--- config.mk ---
export PLATFORM = asap7
export DESIGN_NAME = rxll_frame_reader_flat
export DESIGN_NICKNAME = d
export VERILOG_FILES = /design/src/rtl/rxll_frame_reader_if.sv /design/src/rtl/rxll_frame_reader.sv /design/src/flat_wrapper.sv
export SDC_FILE = /design/constraint.sdc
export NUM_CORES = 1
export LEC_CHECK = 0
export BUFFER_PORTS_ARGS = -buffer_cell BUFx2_ASAP7_75t_R
export CORE_MARGIN = 2
export CORE_UTILIZATION = 45
export CORNER = TC
export DETAILED_ROUTE_END_ITERATION = 10
export PLACE_DENSITY = 0.69
export SLEW_MARGIN = 20
export SYNTH_ARGS = -nofsm -noshare
export SYNTH_HDL_FRONTEND = slang
export SYNTH_SLANG_ARGS = --single-unit
--- constraint.sdc ---
# times in ps, capacitances in fF
create_clock -name rd_clk -period 810 [get_ports rd_clk]
set_input_delay 162 -clock rd_clk [delete_from_list [all_inputs] [get_ports rd_clk]]
set_output_delay 162 -clock rd_clk [all_outputs]
set_load 5 [all_outputs]
--- src/rtl/rxll_frame_reader_if.sv ---
// ============================================================================
// Module      : rxll_frame_reader_if
// Description : FIFO read port and transport-layer stream of the RX frame reader.
// Revision    : 1.0 - initial release
// ============================================================================
`default_nettype none

interface rxll_frame_reader_if;
  logic [35:0] fifo_do;
  logic        fifo_empty;
  logic        fifo_eof_rdy;
  logic        fifo_rd_en;
  logic [31:0] trn_data;
  logic        trn_sof;
  logic        trn_eof;
  logic        trn_err;
  logic        trn_valid;
  logic        trn_ready;

  modport master (
    input  fifo_do, fifo_empty, fifo_eof_rdy, trn_ready,
    output fifo_rd_en, trn_data, trn_sof, trn_eof, trn_err, trn_valid
  );

  modport slave (
    output fifo_do, fifo_empty, fifo_eof_rdy, trn_ready,
    input  fifo_rd_en, trn_data, trn_sof, trn_eof, trn_err, trn_valid
  );
endinterface

`default_nettype wire

--- src/rtl/rxll_frame_reader.sv ---
// ============================================================================
// Module      : rxll_frame_reader
// Description : Drains the link-layer RX FIFO, enforces SOF/EOF framing and
//               streams frames with length/error status to the transport layer.
// Revision    : 1.0 - initial release
// ============================================================================
`default_nettype none

module rxll_frame_reader #(
  parameter int C_MAX_WORDS   = 2049,
  parameter int C_LEN_W       = 12,
  parameter int C_CUT_THROUGH = 0
) (
  input  logic               rd_clk,
  input  logic               rst,
  rxll_frame_reader_if.master bus,
  output logic               frame_done,
  output logic [C_LEN_W-1:0] frame_len,
  output logic               frame_err,
  output logic [15:0]        drop_cnt
);

  typedef enum logic [1:0] {
    S_IDLE = 2'd0,
    S_XFER = 2'd1,
    S_DROP = 2'd2
  } state_t;

  localparam logic [C_LEN_W-1:0] c_max_cnt = C_LEN_W'(C_MAX_WORDS);

  state_t r_state;
  state_t w_state_nxt;

  logic [C_LEN_W-1:0] r_cnt;
  logic [C_LEN_W-1:0] r_pend_len;
  logic               r_err;
  logic [31:0]        r_data;
  logic               r_sof;
  logic               r_eof;
  logic               r_terr;
  logic               r_valid;

  logic               w_pop;
  logic               w_xfer_pop;
  logic               w_drop_pop;
  logic               w_start;
  logic               w_accept;
  logic               w_head_eof;
  logic               w_last_word;
  logic               w_word_err;
  logic [C_LEN_W-1:0] w_cnt_inc;
  logic               w_unused_rsvd;

  assign w_head_eof    = bus.fifo_do[34];
  assign w_cnt_inc     = r_cnt + 1'b1;
  assign w_last_word   = (w_cnt_inc == c_max_cnt);
  // A SOF bit after the first word is not a new frame; it marks this one bad.
  assign w_word_err    = bus.fifo_do[33] | (bus.fifo_do[32] & (r_cnt != '0));
  assign w_accept      = r_valid & bus.trn_ready;
  assign w_unused_rsvd = bus.fifo_do[35];

  always_ff @(posedge rd_clk) begin
    if (rst) begin
      r_state <= S_IDLE;
    end else begin
      r_state <= w_state_nxt;
    end
  end

  always_comb begin
    w_state_nxt = r_state;
    w_pop       = 1'b0;
    w_start     = 1'b0;
    case (r_state)
      S_IDLE: begin
        if (!bus.fifo_empty) begin
          if (bus.fifo_do[32]) begin
            if ((C_CUT_THROUGH != 0) || bus.fifo_eof_rdy) begin
              w_state_nxt = S_XFER;
              w_start     = 1'b1;
            end
          end else begin
            w_state_nxt = S_DROP;
          end
        end
      end
      S_XFER: begin
        if (!bus.fifo_empty && (!r_valid || bus.trn_ready)) begin
          w_pop = 1'b1;
          if (w_head_eof) begin
            w_state_nxt = S_IDLE;
          end else if (w_last_word) begin
            w_state_nxt = S_DROP;
          end
        end
      end
      S_DROP: begin
        if (!bus.fifo_empty) begin
          w_pop = 1'b1;
          if (w_head_eof) begin
            w_state_nxt = S_IDLE;
          end
        end
      end
      default: w_state_nxt = S_IDLE;
    endcase
    if (rst) begin
      w_pop   = 1'b0;
      w_start = 1'b0;
    end
  end

  assign w_xfer_pop = w_pop && (r_state == S_XFER);
  assign w_drop_pop = w_pop && (r_state == S_DROP);

  always_ff @(posedge rd_clk) begin
    if (rst) begin
      r_cnt      <= '0;
      r_pend_len <= '0;
      r_err      <= 1'b0;
      r_data     <= '0;
      r_sof      <= 1'b0;
      r_eof      <= 1'b0;
      r_terr     <= 1'b0;
      r_valid    <= 1'b0;
      frame_done <= 1'b0;
      frame_len  <= '0;
      frame_err  <= 1'b0;
      drop_cnt   <= '0;
    end else begin
      frame_done <= 1'b0;
      if (w_start) begin
        r_cnt <= '0;
        r_err <= 1'b0;
      end
      if (w_xfer_pop) begin
        r_data  <= bus.fifo_do[31:0];
        r_sof   <= (r_cnt == '0);
        r_eof   <= w_head_eof | w_last_word;
        r_terr  <= r_err | w_word_err | (w_last_word & ~w_head_eof);
        r_valid <= 1'b1;
        r_cnt   <= w_cnt_inc;
        r_err   <= r_err | w_word_err;
        // Length travels with the EOF beat so a new frame may start under a stalled EOF.
        if (w_head_eof | w_last_word) begin
          r_pend_len <= w_cnt_inc;
        end
      end else if (w_accept) begin
        r_valid <= 1'b0;
      end
      if (w_accept && r_eof) begin
        frame_done <= 1'b1;
        frame_len  <= r_pend_len;
        frame_err  <= r_terr;
      end
      if (w_drop_pop) begin
        drop_cnt <= drop_cnt + 16'd1;
      end
    end
  end

  assign bus.fifo_rd_en = w_pop;
  assign bus.trn_data   = r_data;
  assign bus.trn_sof    = r_sof;
  assign bus.trn_eof    = r_eof;
  assign bus.trn_err    = r_terr;
  assign bus.trn_valid  = r_valid;

endmodule

`default_nettype wire
--- src/flat_wrapper.sv ---
// flat-port wrapper written by rule: the top's interface ports become plain ports
module rxll_frame_reader_flat 
#(
  parameter int C_MAX_WORDS   = 2049,
  parameter int C_LEN_W       = 12,
  parameter int C_CUT_THROUGH = 0
)
  (rd_clk, rst, frame_done, frame_len, frame_err, drop_cnt, bus_fifo_do, bus_fifo_empty, bus_fifo_eof_rdy, bus_trn_ready, bus_fifo_rd_en, bus_trn_data, bus_trn_sof, bus_trn_eof, bus_trn_err, bus_trn_valid);
  rxll_frame_reader_if bus_i ();
  input  logic rd_clk;
  input  logic rst;
  output logic frame_done;
  output logic [C_LEN_W-1:0] frame_len;
  output logic frame_err;
  output logic [15:0] drop_cnt;
  input wire logic [$bits(bus_i.fifo_do)-1:0] bus_fifo_do;
  input wire logic [$bits(bus_i.fifo_empty)-1:0] bus_fifo_empty;
  input wire logic [$bits(bus_i.fifo_eof_rdy)-1:0] bus_fifo_eof_rdy;
  input wire logic [$bits(bus_i.trn_ready)-1:0] bus_trn_ready;
  output wire logic [$bits(bus_i.fifo_rd_en)-1:0] bus_fifo_rd_en;
  output wire logic [$bits(bus_i.trn_data)-1:0] bus_trn_data;
  output wire logic [$bits(bus_i.trn_sof)-1:0] bus_trn_sof;
  output wire logic [$bits(bus_i.trn_eof)-1:0] bus_trn_eof;
  output wire logic [$bits(bus_i.trn_err)-1:0] bus_trn_err;
  output wire logic [$bits(bus_i.trn_valid)-1:0] bus_trn_valid;
  assign bus_i.fifo_do = bus_fifo_do;
  assign bus_i.fifo_empty = bus_fifo_empty;
  assign bus_i.fifo_eof_rdy = bus_fifo_eof_rdy;
  assign bus_i.trn_ready = bus_trn_ready;
  assign bus_fifo_rd_en = bus_i.fifo_rd_en;
  assign bus_trn_data = bus_i.trn_data;
  assign bus_trn_sof = bus_i.trn_sof;
  assign bus_trn_eof = bus_i.trn_eof;
  assign bus_trn_err = bus_i.trn_err;
  assign bus_trn_valid = bus_i.trn_valid;
  rxll_frame_reader #(.C_MAX_WORDS(C_MAX_WORDS), .C_LEN_W(C_LEN_W), .C_CUT_THROUGH(C_CUT_THROUGH)) u_core (.rd_clk(rd_clk), .rst(rst), .bus(bus_i), .frame_done(frame_done), .frame_len(frame_len), .frame_err(frame_err), .drop_cnt(drop_cnt));
endmodule
Word level (Yosys, flattened, before mapping)

Cells that the tools add are included.

Word-level logic and storage cells: 71
Register bits: 93
Input port bits: 41
Output and inout port bits: 67

Bitwise operators: 8
$add $sub $neg: 2
Multiplexer cells: 25
Equality and inequality tests: 9
Reductions and logical operators: 14

Operators by type and width:

| kind                    | count |
|---|---|
| $mux W12                | 2 |
| $add A16 B1 Y16 const B | 1 |
| $mux W2                 | 8 |
| $mux W1                 | 13 |
| $add A12 B1 Y12 const B | 1 |
| $eq A12 B12 Y1 const B  | 1 |
| $logic_not A12 Y1       | 1 |
| $reduce_bool A12 Y1     | 1 |
| $ne A2 B2 Y1 const B    | 3 |
| $pmux W2 S3             | 1 |
| $reduce_and A6 Y1       | 1 |
| $logic_and A1 B1 Y1     | 4 |
| $or A1 B1 Y1            | 4 |
| $reduce_bool A2 Y1      | 2 |
| $and A1 B1 Y1           | 3 |
| $ne A3 B2 Y1 const B    | 1 |
| $ne A3 B3 Y1 const B    | 1 |
| $eq A2 B1 Y1 const B    | 1 |
| $eq A2 B2 Y1 const B    | 1 |
| $logic_not A1 Y1        | 2 |
| $logic_not A2 Y1        | 1 |
| $ne A2 B1 Y1 const B    | 1 |
| $pmux W1 S2             | 1 |
| $reduce_and A2 Y1       | 1 |
| other kinds (2)         | 2 |

Longest topological paths before layout

Gate-level depths: netlist of the first run.

Word-level depth: 8
Gate-level depth with buffers: 8
Depth with buffers taken out: 5

Worst setup path after synthesis of the first run

Ideal clock, no wire load.

Path kind: input to output
Start: input rst
End: output bus_fifo_rd_en
Path buffers: 3
Data arrival time: 321.4 ps
Slack: 326.6 ps
Data required time: 648.0 ps
Stages: 6
Path through: BUFx6f OR2x2 OR3x1 BUFx2 BUFx2 NAND2x1

Longest elaborated chain between the ends: 1

Ends and longest elaborated chain:

| element         | line                     | RTL |
|---|---|---|
| start, declared | flat_wrapper.sv:11       | `input logic rst;` |
| $mux W1         | rxll_frame_reader.sv:107 | `if (rst) begin` |
| end, declared   | flat_wrapper.sv:20       | `output wire logic [$bits(bus_i.fifo_rd_en)-1:0] bus_fifo_rd_en;` |

No other way between the ends.

Worst setup path after layout of the first run

Same ends and word-level chain as after synthesis.

==> results.toml, run 1 <==
[worst_setup_path]
critPathCaptureType = "output port"
worstPathArrival_ps = 420
reg2reg_to = "u_core.r_pend_len[9]"
r2r_start = "u_core.r_state[0]"
crit_required_ps = 648
start_kind = "primary input"
cp_max_fo = 46
criticalPathCategory = "primary input to output port"
r2r_slack_ps = 441
rr_worst_depth = 6

[logic_synthesis]
ys_top_cells_by_count = "DFFHQNx1 (93), INVx1 (81), OA211x2 (50)"
synth_largest_area_cell = "DFFHQNx1"
ys.flop_type = "DFFHQNx1"
synth.area.top_cells = "DFFHQNx1 (44%), OA211x2 (9.6%), OR2x2 (6.0%)"
yosysUniqueCellTypes = 27
synth_cells = 475
ys_seq_area_share_pct = 44.5
async_reset_ff_share_pct = 0
synth_top_area_share_pct = 44.5
ys_warn_count = 1
syn_area_um2 = 61.0
synth_most_common_cell = "DFFHQNx1"
syn_area_per_cell_um2 = 0.128
yosys_register_bits = 93
synth_nets = 516

[place]
gp_congestion = 0.542
dpl-instance-area_um2 = 68.8
port_buffers = 106
dp_hpwl_um = 908

[detailed_routing]
drt-wirelength-per-cell_um = 1.94
drc_errors = 0
viasPerCell = 6.58
drt_wl_total_um = 1260
drtAntennaViolNets = 0
dr.pass1.iters = 4
drt_iter0_drc = 74
num_vias = 4276

[global_routing]
grt_pass1_vias = 3857
grt_pass1_wl_um = 1960
grt_max_degree = 73
grt_overflow = 0
grt_usage_pct = 6.15

[layout]
nets = 603
syn_to_final_growth_pct = 15.5
post-route-util_pct = 53.7
antenna_cells = 0
final-seq-area_um2 = 27.1
fillers = 720
multiInputGateArea_um2 = 27.8
final_area_um2 = 70.4
drive_above_1_share_pct = 43.8

[outcome]
status = "completed"

[timing]
drv_slew = 0
hold_viol_final = 0
min_period_over_period_pct = 71.9
tightest_slew_ps = 219
max_freq_mhz = 1720
tns_ps = 0
finalSetupViolCount = 0
max_slew_margin_pct = 31.6
min_period_ps = 582
skew_ps = 4.23
rsz0062_at_grt = "no"

[floorplan]
start_util_pct = 46.5
row_count = 42
dieArea_um2 = 245
die_h_um = 15.6
die_width_um = 15.6
core_area_um2 = 131
ios = 108

[pwr]
p_leak_nw = 72.2
vdd_ir_drop_max_mv = 1.18
power_per_cell_area_nw_per_um2 = 3290

[worst_hold_path]
min_path_cells = 2
min-delay-start = "u_core.r_pend_len[10]"
min_to = "u_core.r_pend_len[10]"
min_path_type = "flop to flop"

[clock_tree]
cts_root_buffer = "BUFx4"
clock_latency_ps = 64
post_cts_resized = 0
cts_max_level = 3
path_clk_slew_ps = 24
cts_setup_buffers = 0
cts.sink_count = 93
cts_hold_buf = 0
clockBufferDepth = 2
cts_inserted_buffers = 9
cts_tree = "built"

[run]
maxCapViolCount = 0
worst max-delay path, stage by stage:
cell     delay (ps)
BUFx2            52
OR2x2            46
OR3x1            28
BUFx3            49
NAND2x1          28
BUFx2            33
area by class of cell:
cell class	count	share of cell area, %
Tap cell	84	3.48
Multi-Input combinational cell	269	39.4
Inverter	81	5.05
Sequential cell	93	38.5
Timing Repair Buffer	108	11.2
Clock buffer	15	2.30
where the power goes:
part	leakage [nW]	switching, mW	internal, mW
logic	49.9	0.00910	0.00747
clock network	1.93	0.0428	0.0344
registers	20.4	0.000945	0.137
metrics by stage:
step / hold slack, ps / setup WS [ps] / std cells / total power [mW]
after floorplan: 63.8 / 327 / 475 / 0.156
after global placement: 66.0 / 237 / 635 / 0.160
after detailed placement: 65.7 / 235 / 635 / 0.161
after CTS: 65.9 / 236 / 650 / 0.234
after global routing: 68.0 / 217 / 650 / 0.239
final: 65.3 / 228 / 650 / 0.232
routing by layer:
| metal | routed length, um | GRT usage (%) |
|---|---|---|
| M6 | 0 | 0 |
| M2 | 559 | 14.9 |
| M5 | 85 | 3.18 |
| M4 | 101 | 2.04 |
| M7 | 0 | 0 |
| M3 | 511 | 10.3 |
placed cells by master, fill, tap and decap left out, drive strengths merged, types with 15 or more instances in the layout:
cell type	instances
AND3	15
NAND2	32
DFFHQN	93
INV	81
OA211	50
OR2	42
AND2	15
OR3	27
OAI21	16
BUF	123
worst max-delay path by stage:
stage               from             end  cells after the start
floorplan            rst  bus_fifo_rd_en                      6
global placement     rst  bus_fifo_rd_en                      6
detailed placement   rst  bus_fifo_rd_en                      6
CTS                  rst  bus_fifo_rd_en                      6
global route         rst  bus_fifo_rd_en                      6
finish               rst  bus_fifo_rd_en                      6
logic make-up after synthesis:
family,count (synthesis),share of synthesized area [%]
AOI/OAI and AO/OA,99,18.6
xor gates and xnor gates,13,3.49
and+or+nand+nor,157,23.5
DFF,93,44.5
buffers and inverters,113,10.0
sequential cells by signal (all words and copies together), names as in the netlist, 2 cells and up:
signal               cells
u_core.bus.trn_data     32
u_core.drop_cnt         16
u_core.frame_len        12
u_core.r_cnt            12
u_core.r_pend_len       12
u_core.r_state           2
Note: power is estimated with default switching activity, not from simulation.
==> run 2: changes to the inputs <==
--- a/config.mk
+++ b/config.mk
@@ -10,7 +10,7 @@
 export CORE_UTILIZATION = 45
 export CORNER = TC
 export DETAILED_ROUTE_END_ITERATION = 10
-export PLACE_DENSITY = 0.69
+export PLACE_DENSITY = 0.72
 export SLEW_MARGIN = 20
 export SYNTH_ARGS = -nofsm -noshare
 export SYNTH_HDL_FRONTEND = slang
==> constraint.sdc (replaced) <==
# times in ps, capacitances in fF
create_clock -name rd_clk -period 490 [get_ports rd_clk]
set_input_delay 98 -clock rd_clk [delete_from_list [all_inputs] [get_ports rd_clk]]
set_output_delay 98 -clock rd_clk [all_outputs]
set_load 5 [all_outputs]
==> run 2 against run 1 <==
  * Critical endpoint unchanged
  * Wire length is 0.72% higher
  * Hold slack got worse by 12 ps
  * Count of clock-buffer cells in the layout decreased by 2
  * Sequential power rose by 65%
  * Global-route usage increased by 0.079 points
==> results.toml, run 2 (synthesis gave the netlist of run 1 again) <==
[timing]
skew_ps = 4.13
min_period_over_period_pct = 77.4
tightest_slew_ps = 222
finalSetupViolCount = 0
drv_slew = 0
holdWs_ps = 53.1
tns_ps = 0
rsz0062_at_grt = "no"
min_period_ps = 379
hold_viol_final = 0
max_freq_mhz = 2640
max_slew_margin_pct = 30.6

[worst_setup_path]
critical-path-top-delay-family = "simple AND/OR/NAND/NOR gates"
r2r_slack_ps = 173
path_buf_inv = 2
endpoint = "bus_fifo_rd_en"
crit_required_ps = 392
rr_worst_depth = 6
critPathCaptureType = "output port"
reg2reg_to = "u_core.r_pend_len[5]"
worstPathArrival_ps = 281
start_kind = "flop"
cp_slowest_cell = "DFFHQNx1"
worst-path-stages = 5
criticalPathCategory = "flop to output port"
critical-path-max-stage-delay_ps = 71
worstPathCellList = "INVx1 -> NAND2x1 -> OR3x1 -> NAND2x1 -> BUFx2"
critical_path.startpoint = "u_core.r_state[0]"
worst_path_most_repeated_cell = "NAND2x1"
cp_max_fo = 6
r2r_start = "u_core.r_state[0]"

[detailed_routing]
route.m4.wl_um = 115
drt_wl_total_um = 1270
drt_iter0_drc = 60
m2_length_um = 530
dr.pass1.iters = 2
drtAntennaViolNets = 0
num_vias = 4306
drt-wirelength-per-cell_um = 1.94
wl_m3_um = 559
viasPerCell = 6.58
drc_errors = 0

[layout]
largest_reg_flops = 32
layout_commonest_cell = "BUFx2"
antenna_cells = 0
drive_above_1_share_pct = 44.2
nets = 607
post-route-util_pct = 54.3
syn_to_final_growth_pct = 16.6
most-common-layout-cells = "BUFx2 (107), DFFHQNx1 (93), INVx1 (80), OA211x2 (50), OR2x2 (42)"

[floorplan]
die_h_um = 15.6
ios = 108
die_width_um = 15.6
core_area_um2 = 131
start_util_pct = 46.5
dieArea_um2 = 245
row_count = 42

[place]
gp_congestion = 0.547
port_buffers = 106
dp_hpwl_um = 945

[pwr]
vdd_ir_drop_max_mv = 1.77
p_leak_nw = 73.4
power_per_cell_area_nw_per_um2 = 5610

[clock_tree]
cts_tree = "built"
post_cts_resized = 0
clock_latency_ps = 65
cts_inserted_buffers = 9
cts_root_buffer = "BUFx4"
cts_max_level = 3
path_clk_slew_ps = 26
clockBufferDepth = 2
cts_setup_buffers = 0
cts_hold_buf = 0
cts.sink_count = 93

[global_routing]
grt_usage_pct = 6.23
grt_overflow = 0
grt_pass1_wl_um = 1980
grt_max_degree = 51
grt_pass1_vias = 3840

[outcome]
status = "completed"

[worst_hold_path]
min_path_type = "primary input to flop"
min-delay-start = "rst"

[run]
maxCapViolCount = 0
==> run 2: cell count changes in the layout (fill, tap and decap cells not counted), sizes merged <==
cell,change
BUF,+2
INV,+2
==> run 2: layout make-up <==
type,count,area (um2)
Timing Repair Buffer,112,8.31
Fill cell,701,60.0
Tap cell,84,2.45
Multi-Input combinational cell,269,27.8
Clock buffer,13,1.75
Sequential cell,93,27.1
Clock inverter,2,0.146
Inverter,81,3.56
==> run 2: worst min-delay path by stage <==
| stage | end | slack, ps | cells past startpoint |
|---|---|---|---|
| floorplan | u_core.r_pend_len[10] | 64 | 2 |
| global placement | u_core.r_pend_len[8] | 65 | 2 |
| detailed placement | u_core.r_pend_len[1] | 65 | 2 |
| CTS | u_core.r_cnt[1] | 51 | 2 |
| global route | u_core.r_cnt[1] | 49 | 2 |
| finish | u_core.r_cnt[1] | 53 | 2 |
==> run 2: metrics by stage <==
step	worst slack (ps)	total power, mW	std cells	area, um2
floorplan	135	0.257	475	61.0
global placement	120	0.266	639	69.2
detailed placement	117	0.266	639	69.2
CTS	109	0.402	654	71.1
global route	97.2	0.410	654	71.1
finish	111	0.399	654	71.1
==> run 2: power by group <==
group | internal, mW | leakage, nW | switching [mW]
logic | 0.0128 | 50.6 | 0.0152
registers | 0.226 | 20.4 | 0.00155
clock network | 0.0693 | 2.46 | 0.0734
total | 0.309 | 73.4 | 0.0902
==> run 2: metal layers <==
metal,part of all wire [%],vias up,track usage (%)
M1,-,1735,-
M6,0,0,0
M2,42,2252,14.4
M4,9.1,65,2.33
M7,0,-,0
M5,4.9,0,2.55
M3,44,254,11.3
==> run 3: changes to the inputs <==
==> constraint.sdc (replaced) <==
# times in ps, capacitances in fF
create_clock -name rd_clk -period 310 [get_ports rd_clk]
set_input_delay 62 -clock rd_clk [delete_from_list [all_inputs] [get_ports rd_clk]]
set_output_delay 62 -clock rd_clk [all_outputs]
set_load 5 [all_outputs]
==> run 3 against run 2 <==
  * Critical path depth unchanged
  * Clock power up 100%
  * Wire length up 1.0%
  * Hold slack worse by 30 ps
  * Final cell count up 3.4%
  * Via count up 1.5%
  * Count of clock-buffer cells in the layout unchanged
  * Clock skew up 0.65 ps
  * Sequential share of layout area down 1.5 points
  * Power up 75%
  * Sequential power up 57%
==> results.toml, run 3 (synthesis gave the netlist of run 1 again) <==
[outcome]
status = "completed"

[worst_setup_path]
r2r_start = "u_core.r_state[0]"
start_kind = "flop"
critPathCaptureType = "output port"
crit_required_ps = 248
cp_max_fo = 4
rr_worst_depth = 7
worstPathArrival_ps = 233
criticalPathCategory = "flop to output port"
reg2reg_to = "u_core.drop_cnt[6]"
r2r_slack_ps = 19

[floorplan]
die_h_um = 15.6
ios = 108
row_count = 42
dieArea_um2 = 245
start_util_pct = 46.5
die_width_um = 15.6
core_area_um2 = 131

[worst_hold_path]
min_path_type = "primary input to flop"
min_to = "u_core.bus.trn_data[1]"
min-delay-start = "bus_fifo_do[1]"
min_path_cells = 2

[detailed_routing]
drc_errors = 0
dr.pass1.iters = 3
viasPerCell = 6.47
num_vias = 4372
drtAntennaViolNets = 0
drt_iter0_drc = 127
drt-wirelength-per-cell_um = 1.89
drt_wl_total_um = 1280

[pwr]
vdd_ir_drop_max_mv = 3.19
p_leak_nw = 79.0
total_power_mw = 0.699
power_per_cell_area_nw_per_um2 = 9430

[global_routing]
grt_overflow = 0
grt_max_degree = 46
grt_pass1_wl_um = 2010
grt_usage_pct = 6.33
grt_pass1_vias = 3992

[layout]
antenna_cells = 0
largest_reg_flops = 32
layout_commonest_cell = "BUFx2"
final_area_um2 = 74.1
syn_to_final_growth_pct = 21.5
most-common-layout-cells = "BUFx2 (105), DFFHQNx1 (93), INVx1 (79), OA211x2 (50), OR2x2 (42)"
nets = 628
drive_above_1_share_pct = 46.8

[timing]
max_slew_margin_pct = 72.5
holdWs_ps = 23.5
tightest_slew_ps = 87.9
skew_ps = 4.78
min_period_ps = 295
min_period_over_period_pct = 95.0
max_freq_mhz = 3390
rsz0062_at_grt = "no"
hold_viol_final = 0
drv_slew = 0
finalSetupViolCount = 0

[place]
gp_congestion = 0.549
dpl-instance-area_um2 = 70.7
dp_hpwl_um = 959
port_buffers = 106

[clock_tree]
clock_latency_ps = 67
cts.sink_count = 93
cts_root_buffer = "BUFx4"
cts_tree = "built"
cts_inserted_buffers = 9
cts_max_level = 3
clockBufferDepth = 2
path_clk_slew_ps = 29

[run]
maxCapViolCount = 0
-- run 3: changes by cell type in the layout (fill, tap and decap cells not counted), sizes merged --
cell     previous run  this run
BUF               125       146
CKINVDC             0         1
-- run 3: worst max path at each step --
stage,startpoint,end,slack [ps],cells after the start
3_3_place_gp,rst,u_core.drop_cnt[6],-0.4,7
4_1_cts,u_core.r_state[0],bus_fifo_rd_en,-1,6
2_1_floorplan,u_core.r_state[0],bus_fifo_rd_en,10,6
5_1_grt,u_core.r_state[0],bus_fifo_rd_en,2,5
6_report,u_core.r_state[0],bus_fifo_rd_en,15,5
3_5_place_dp,bus_fifo_empty,u_core.drop_cnt[6],-2,7
-- run 3: layer usage --
layer / track usage (%) / wire, um
M4: 2.09 / 113
M3: 11.5 / 560
M7: 0 / 0
M5: 2.74 / 68
M2: 14.8 / 538
M6: 0 / 0
-- run 3: through the flow --
step           utilization (%)  cells  worst slack, ps  setup TNS, ps
3_5_place_dp              53.9    655            -1.74          -1.74
6_report                  56.5    676             15.3              0
3_3_place_gp              53.9    655           -0.358         -0.358
5_1_grt                   56.5    676             2.49              0
2_1_floorplan                -    475             10.1              0
4_1_cts                   56.4    675            -1.46          -1.46
-- run 3: power breakdown --
group | total, mW | switching [mW] | internal [mW]
clock | 0.289 | 0.129 | 0.160
combinational | 0.0506 | 0.0265 | 0.0241
sequential | 0.359 | 0.00137 | 0.358
-- run 3: timing repair --
item / CTS / global route
resized for setup: 3 / 2
setup buffers: 4 / 2
endpoints found under the setup margin: 1 / 1
pin swaps: 4 / 2
hold buffers: 0 / 0
-- run 3: critical path, stage by stage, from the launching register on --
cell      delay (ps)
DFFHQNx1          61
INVx2             20
NAND2x2           11
OR3x1             34
NAND2x1           15
BUFx3             25
-- run 3: cell type report --
| cell class | instances | area (um2) |
|---|---|---|
| fill | 666 | 56.9 |
| multi-input combinational | 269 | 27.8 |
| sequential | 93 | 27.1 |
| timing repair buffer | 133 | 10.3 |
| inverter | 81 | 3.57 |
| tap | 84 | 2.45 |
| clock buffer | 13 | 2.35 |
| clock inverter | 3 | 0.496 |
